==> config.mk <==
export PLATFORM = asap7
export DESIGN_NAME = spiker_collector
export DESIGN_NICKNAME = d
export VERILOG_FILES = /design/src/rtl/spiker_adapter_pkg.sv /design/src/rtl/spiker_collector.sv
export SDC_FILE = /design/constraint.sdc
export NUM_CORES = 2
export LEC_CHECK = 0
export ABC_AREA = 1
export BUFFER_PORTS_ARGS = -buffer_cell BUFx2_ASAP7_75t_R
export CAP_MARGIN = 20
export CORE_MARGIN = 1.2
export CORE_UTILIZATION = 60
export CORNER = TC
export CTS_CLUSTER_DIAMETER = 8
export DETAILED_ROUTE_END_ITERATION = 12
export HOLD_SLACK_MARGIN = 12.0
export PLACE_DENSITY_LB_ADDON = 0.15
export SYNTH_ARGS = -nofsm -noshare
export SYNTH_HDL_FRONTEND = slang
export SYNTH_SLANG_ARGS = --single-unit
==> constraint.sdc <==
# times in ps, capacitances in fF
create_clock -name clk_i -period 6560 [get_ports clk_i]
set_clock_uncertainty 15 [all_clocks]
set_input_delay 0 -clock clk_i [delete_from_list [all_inputs] [get_ports clk_i]]
set_output_delay 0 -clock clk_i [all_outputs]
set_load 1 [all_outputs]
==> src/rtl/spiker_adapter_pkg.sv <==
// Shared definitions for the spiker adapter path: collector FSM states and
// default geometry of the spike vector.
package spiker_adapter_pkg;

  localparam int unsigned N_SPIKES_DEF   = 784;
  localparam int unsigned DATA_WIDTH_DEF = 800;

  typedef enum logic [1:0] {
    ST_COLLECT  = 2'd0,
    ST_SAMPLE   = 2'd1,
    ST_WAIT_RDY = 2'd2
  } collector_state_e;

endpackage

==> src/rtl/spiker_collector.sv <==
// Accumulates single-spike address events into a per-timestep spike vector and
// hands the latched vector to spiker_writer with a one-cycle sample strobe.
module spiker_collector
  import spiker_adapter_pkg::*;
#(
  parameter int unsigned N_SPIKES   = N_SPIKES_DEF,
  parameter int unsigned DATA_WIDTH = DATA_WIDTH_DEF,
  parameter int unsigned ADDR_W     = $clog2(N_SPIKES),
  parameter int unsigned CNT_W      = 16,
  localparam int unsigned SCNT_W    = $clog2(N_SPIKES + 1)
) (
  input  logic                  clk_i,
  input  logic                  rst_i,
  input  logic                  enable_i,
  input  logic                  spk_valid_i,
  output logic                  spk_ready_o,
  input  logic [ADDR_W-1:0]     spk_addr_i,
  input  logic                  frame_end_i,
  output logic [DATA_WIDTH-1:0] data_out_o,
  output logic                  sample_o,
  input  logic                  writer_ready_i,
  output logic [SCNT_W-1:0]     spike_cnt_o,
  output logic [CNT_W-1:0]      frame_cnt_o,
  output logic                  busy_o,
  output logic                  err_addr_o,
  output logic                  err_ovr_o
);

  if (DATA_WIDTH < N_SPIKES) begin : g_width_check
    $error("spiker_collector: DATA_WIDTH must be >= N_SPIKES");
  end

  localparam logic [ADDR_W:0] NSPK = (ADDR_W + 1)'(N_SPIKES);

  collector_state_e      state_q, state_d;
  logic [N_SPIKES-1:0]   acc_q, acc_d, acc_next;
  logic [SCNT_W-1:0]     cnt_q, cnt_d, cnt_next;
  logic [DATA_WIDTH-1:0] data_q, data_d;
  logic [SCNT_W-1:0]     scnt_q, scnt_d;
  logic                  sample_q, sample_d;
  logic [CNT_W-1:0]      fcnt_q, fcnt_d;
  logic                  erra_q, erra_d;
  logic                  erro_q, erro_d;

  logic accept;
  logic in_range;

  assign spk_ready_o = (state_q == ST_COLLECT) && enable_i && !rst_i;
  assign accept      = spk_valid_i && spk_ready_o;
  assign in_range    = {1'b0, spk_addr_i} < NSPK;

  // Duplicate addresses leave both the vector and the distinct-spike count untouched.
  always_comb begin
    acc_next = acc_q;
    cnt_next = cnt_q;
    if (accept && in_range && !acc_q[spk_addr_i]) begin
      acc_next[spk_addr_i] = 1'b1;
      cnt_next             = cnt_q + 1'b1;
    end
  end

  always_comb begin
    state_d  = state_q;
    acc_d    = acc_q;
    cnt_d    = cnt_q;
    data_d   = data_q;
    scnt_d   = scnt_q;
    sample_d = 1'b0;
    fcnt_d   = fcnt_q;
    erra_d   = erra_q;
    erro_d   = erro_q;

    case (state_q)
      ST_COLLECT: begin
        acc_d = acc_next;
        cnt_d = cnt_next;
        // The closing frame includes an event accepted on the same edge.
        if (frame_end_i && enable_i) begin
          data_d                 = '0;
          data_d[N_SPIKES-1:0]   = acc_next;
          scnt_d                 = cnt_next;
          acc_d                  = '0;
          cnt_d                  = '0;
          sample_d               = 1'b1;
          state_d                = ST_SAMPLE;
        end
      end
      ST_SAMPLE: begin
        state_d = ST_WAIT_RDY;
      end
      ST_WAIT_RDY: begin
        if (writer_ready_i) begin
          fcnt_d  = fcnt_q + 1'b1;
          state_d = ST_COLLECT;
        end
      end
      default: begin
        state_d = ST_COLLECT;
      end
    endcase

    if (accept && !in_range) begin
      erra_d = 1'b1;
    end
    if (frame_end_i && (state_q != ST_COLLECT)) begin
      erro_d = 1'b1;
    end
  end

  always_ff @(posedge clk_i or posedge rst_i) begin
    if (rst_i) begin
      state_q  <= ST_COLLECT;
      acc_q    <= '0;
      cnt_q    <= '0;
      data_q   <= '0;
      scnt_q   <= '0;
      sample_q <= 1'b0;
      fcnt_q   <= '0;
      erra_q   <= 1'b0;
      erro_q   <= 1'b0;
    end else begin
      state_q  <= state_d;
      acc_q    <= acc_d;
      cnt_q    <= cnt_d;
      data_q   <= data_d;
      scnt_q   <= scnt_d;
      sample_q <= sample_d;
      fcnt_q   <= fcnt_d;
      erra_q   <= erra_d;
      erro_q   <= erro_d;
    end
  end

  assign data_out_o  = data_q;
  assign sample_o    = sample_q;
  assign spike_cnt_o = scnt_q;
  assign frame_cnt_o = fcnt_q;
  assign busy_o      = (state_q != ST_COLLECT);
  assign err_addr_o  = erra_q;
  assign err_ovr_o   = erro_q;

endmodule

# Word-level counts from Yosys, hierarchy flattened

Index checks and enable logic that the tools add are counted.

Mux-type cells: 13
Bitwise operators: 1
Eq/ne operators: 4
Reduce and logical (&&, ||, !) cells: 17
Order comparisons: 3
Add/subtract/negate cells: 2

Operator list:

| cell                                                                    | number |
|---|---|
| 784-bit two-way mux                                                     | 2 |
| 784-bit OR                                                              | 1 |
| 10-bit two-way mux                                                      | 2 |
| 16-bit by 1-bit adder with 16-bit output (second input constant)        | 1 |
| 10-bit by 11-bit < comparator with 1-bit output (second input constant) | 1 |
| 10-bit by 1-bit adder with 10-bit output (second input constant)        | 1 |
| 1-bit binary-select mux with 10-bit select                              | 1 |
| 1-bit demux with 10-bit select                                          | 1 |
| 10-bit by 1-bit >= comparator with 1-bit output (second input constant) | 1 |
| 10-bit < comparator (second input constant)                             | 1 |
| 1-bit logical AND                                                       | 9 |
| 2-bit one-hot mux with 3 select lines                                   | 1 |
| 2-bit AND reduction                                                     | 3 |
| 1-bit two-way mux                                                       | 4 |
| 2-bit two-way mux                                                       | 2 |
| 1-bit logical NOT                                                       | 3 |
| 2-bit by 1-bit == test with 1-bit output (second input constant)        | 1 |
| 2-bit == test (second input constant)                                   | 1 |
| 2-bit logical NOT                                                       | 1 |
| 2-bit by 1-bit != test with 1-bit output (second input constant)        | 1 |
| 2-bit != test (second input constant)                                   | 1 |
| 2-bit nonzero test                                                      | 1 |

Bits of input ports: 16
Register bits after elaboration: 1609
Output and inout bits: 831
Word-level logic and storage cells: 49

# Longest topological paths before layout

Depth after elaboration: 8
Depth in mapped cells: 20
Gate-level depth less buffers: 15

# Worst setup path after synthesis

Ideal clock, no wire load.

Kind: input to register
Start point: input rst_i
End point: register acc_q[128]
Path buffers: 3
Stages on the path: 13
Arrival: 5541.7 ps
Required time: 6519.5 ps
Library setup time: 25.5 ps
Slack: 977.9 ps
Path through: INVx1 AND3x1 AND2x2 AND2x2 OAI21x1 AOI21x1 NAND2x1 NOR2x1 BUFx12f BUFx12f BUFx6f AOI21x1 AOI21x1

Word-level cells in the longest chain between the ends: 7

Ends and longest elaborated chain:

| item                               | line                    | text |
|---|---|---|
| start, declared                    | spiker_collector.sv:13  | `input logic rst_i,` |
| 1-bit logical NOT (no source line) | -                       |  |
| 1-bit logical AND                  | spiker_collector.sv:48  | `assign spk_ready_o = (state_q == ST_COLLECT) && enable_i && !rst_i;` |
| net spk_ready_o                    | spiker_collector.sv:16  | `output logic spk_ready_o,` |
| 1-bit logical AND                  | spiker_collector.sv:49  | `assign accept = spk_valid_i && spk_ready_o;` |
| 1-bit logical AND (2 in series)    | spiker_collector.sv:56  | `if (accept && in_range && !acc_q[spk_addr_i]) begin` |
| 784-bit two-way mux                | spiker_collector.sv:56  |  |
| 784-bit two-way mux                | spiker_collector.sv:78  | `if (frame_end_i && enable_i) begin` |
| end signal, assigned               | spiker_collector.sv:113 | `acc_q <= '0;` |
| end signal, assigned               | spiker_collector.sv:123 | `acc_q <= acc_d;` |
| end, declared                      | spiker_collector.sv:36  | `logic [N_SPIKES-1:0] acc_q, acc_d, acc_next;` |

The timed path passes the listed nets, and every way through them passes these cells.
A chain may end at the register's enable or synchronous reset.

# Worst setup path after layout

Start point: input spk_addr_i[0]
End point: register acc_q[211]

Word-level cells in the longest chain between the ends: 7
Elaborated cells on any way between the ends: 14
Classes of those cells: 3 x order compare; 6 x mux; 1 x bitwise; 4 x reduce/logical

Ends and longest elaborated chain:

| item                                                                                               | line                   | text |
|---|---|---|
| start, declared                                                                                    | spiker_collector.sv:17 | `input logic [ADDR_W-1:0] spk_addr_i,` |
| parallel branches: the longest is 5 deep, another holds 1-bit binary-select mux with 10-bit select | -                      |  |
| 784-bit two-way mux (*)                                                                            | spiker_collector.sv:56 |  |
| 784-bit two-way mux (*)                                                                            | spiker_collector.sv:78 |  |

Mark *: on every way between the ends. The select of a mux whose other input is x is not followed.

==> out/results.ini <==
[pwr]
p_comb_share_pct=25.9
p_clk_share_pct=42.9
seq_power_share_pct=31.2
internal_power_uw=561.6
power_switching_uw=298.2
p_leak_uw=1.076
switching_share_pct=34.64
max-vdd-ir-drop_mv=0.3406
powerDensity_nw_per_um2=524.6

[floorplanning]
die_x_um=51.69
coreArea_um2=2404
ioPinCount=847
die_height_um=51.69
die-area_um2=2672
rows=181
start_util_pct=60.63

[run]
max_cap_violations=0

[grt]
grt_pass1_wl_mm=60.34
grt_pass1_vias=93312
grt_usage_pct=18.60
grt_max_degree=153
grt.overflow.total=0

[sta]
maxSlewHeadroom_pct=-109.1
timing.final.crit_period_ps=1329
worst_pin_slew_ps=669.1
fin_crit_sh_pct=20.26
rsz0062_at_grt=no
hold_viol=0
fin_setup_tns_ps=0
setup_viol=0
max_freq_mhz=752.2
drv_slew=291

[worst_setup_path]
required_ps=6638
crit_buf_inv=6
crit_slowest_cell=NOR2x2
cp_max_fo=101
startpoint_type=primary input
cp_cell_sequence=BUFx8, BUFx6f, BUFx10, NOR2x1, OAI21x1, AOI21x1, NOR2x1, NAND2x1, OAI21x1, NAND2x1, OAI21x1, NAND3x1, NOR2x2, BUFx3, BUFx3, BUFx6f, AOI21x1, AOI21x1
slowest_delay_ps=114
critPathKind=in -> reg
cp.arrival_ps=1408
crit_path_end_kind=flop
cp_top_family=buffers and inverters

[cells_and_area]
nets=13524
fin_util_pct=68.25
drive_gt1_share_pct=10.26
diodes=0
syn2layout_area_growth_pct=12.57
fillers=12637

[place]
gp_congestion=0.6054
dpl.hpwl_mm=27.94
portBuffers=830

[clock_network]
h-tree-depth=4
cts_sinks=1609
cts_hold_buf=74
clkLatencyLatePin_ps=120
clk_pin_slew_ps=15
cts_setup_buffers=0
tritoncts=done
cts_buffers=136
cts_root_buffer=BUFx16f
cts_resized=0
clockBufferDepth=3

[logic_synthesis]
synth_area_per_cell_um2=0.1276
syn-instance-count=11426
synth-seq-cells=1609
ys_warn_count=1
synth-async-reset-ratio_pct=100.0
synth_cell_types=35
yosys.area.top_type=DFFASRHQNx1
synth_ff_type=DFFASRHQNx1
synth_area_leaders=DFFASRHQNx1 42%, AOI21x1 21%, NOR2x1 17%, INVx1 7.4%, NAND2x1 3.3%
ys_seq_area_share_pct=41.84
netlist_area_um2=1458
synth_top_area_share_pct=41.84

[routing]
ant_nets=0
wl_per_cell_um=3.011
drc=0
firstDrtPassIters=5
routed_wl_mm=42.35
drt-initial-drc-count=2432
vias=108145
via_per_inst=7.687

[hold_path]
hold_class=in -> async

[run_status]
status=finished with violations
violations=max-slew violations

[cell type report]
class	instances	area (um2)	area share, %
inverters	2467	108.5	6.613
multi-input cells	6580	666.5	40.62
repair buffers	1089	88.65	5.402
clock buffers	161	64.78	3.948
flip-flops and latches	1609	609.9	37.17
clock inverters	84	18.24	1.112
well taps	453	13.21	0.8050
tie cells	1625	71.08	4.332
[synthesized netlist by cell type (11+ instances only)]
master	n
DFFASRHQNx1	1609
BUFx6f	63
XOR2x2	21
NAND2x1	557
NOR2x1	2893
BUFx3	72
BUFx12f	52
BUFx4f	21
OAI21x1	335
AND3x1	21
INVx1	2458
BUFx2	542
NOR3x1	11
AO21x1	28
AOI21x1	2655
AND2x2	19
[layout by cell type (no fill, tap or decap), types with 6 or more instances in the layout]
master / instances
NOR2x1: 2892
AOI21x1: 2655
INVx1: 2455
DFFASRHQNx1: 1609
TIEHIx1: 1609
BUFx2: 907
NAND2x1: 557
OAI21x1: 335
BUFx24: 150
BUFx3: 138
AO21x1: 28
BUFx6f: 25
AND3x1: 21
XOR2x2: 21
BUFx10: 20
AND2x2: 18
TIELOx1: 16
INVx3: 14
CKINVDCx6p67: 12
CKINVDCx5p33: 12
INVx4: 11
NOR3x1: 11
INVx8: 10
OR3x1: 9
BUFx8: 9
AO22x1: 8
INVx5: 8
CKINVDCx8: 8
OA21x2: 7
CKINVDCx10: 6
[kinds of logic after synthesis]
family          after synthesis  share of synthesized area [%]
simple gates               3519                          21.20
xor+xnor                     22                         0.2421
other cells                   2                       0.006002
compound gates             3039                          24.28
buf+inv                    3235                          12.43
flops                      1609                          41.84
[worst register-to-register path: cells and delay by family (launching register included)]
family / cells / stage delay [ps]
buf+inv: 6 / 871
flops: 1 / 71
simple gates: 2 / 202
compound gates: 1 / 57
[final timing paths]
path / from / to / slack (ps) / depth (start not counted)
worst max-delay path: spk_addr_i[0] / acc_q[211] / 5231 / 18
worst min-delay path: rst_i / data_out_o[563] / 32 / 8
worst max register to register: state_q[1] / acc_q[261] / 5331 / 9
worst min register to register: frame_cnt_o[15] / frame_cnt_o[15] / 43 / 1
max in group asynchronous: rst_i / data_out_o[675] / 5971 / 12
min in group clk_i: enable_i / err_addr_o / 38 / 10
[per-layer routing]
metal / GRT usage (%) / wire (um) / up-vias
M7: 0.01443 / 3 / -
M6: 0 / 20 / 4
M5: 3.770 / 1423 / 22
M4: 7.497 / 7466 / 1093
M3: 38.38 / 20960 / 9812
M2: 41.91 / 12480 / 60420
M1: - / - / 36794
[metrics by stage]
step	area (um2)	total power [uW]	cells	hold WS [ps]	worst slack, ps
6_report	1641	860.9	14068	31.51	5231
5_1_grt	1641	882.0	14068	29.37	5347
4_1_cts	1637	858.7	14059	13.08	5424
3_5_place_dp	1549	492.4	13740	11.14	5374
3_3_place_gp	1548	490.7	13739	10.01	5370
2_1_floorplan	1529	438.2	13049	-7.843	977.9
[state kept, by name (all words and copies together), names as in the netlist]
signal       flops
data_out_o     784
err_ovr_o        1
spike_cnt_o     10
cnt_q           10
frame_cnt_o     16
err_addr_o       1
sample_o         1
state_q          2
acc_q          784
[power groups by stage]
stage | logic (uW) | registers (uW) | clock network, uW
CTS | 221 | 269 | 369
detailed placement | 219 | 273 | 0
global placement | 218 | 273 | 0
floorplan | 155 | 283 | 0
finish | 223 | 269 | 370
global route | 233 | 270 | 379
Power figures use the tool's default switching activity.
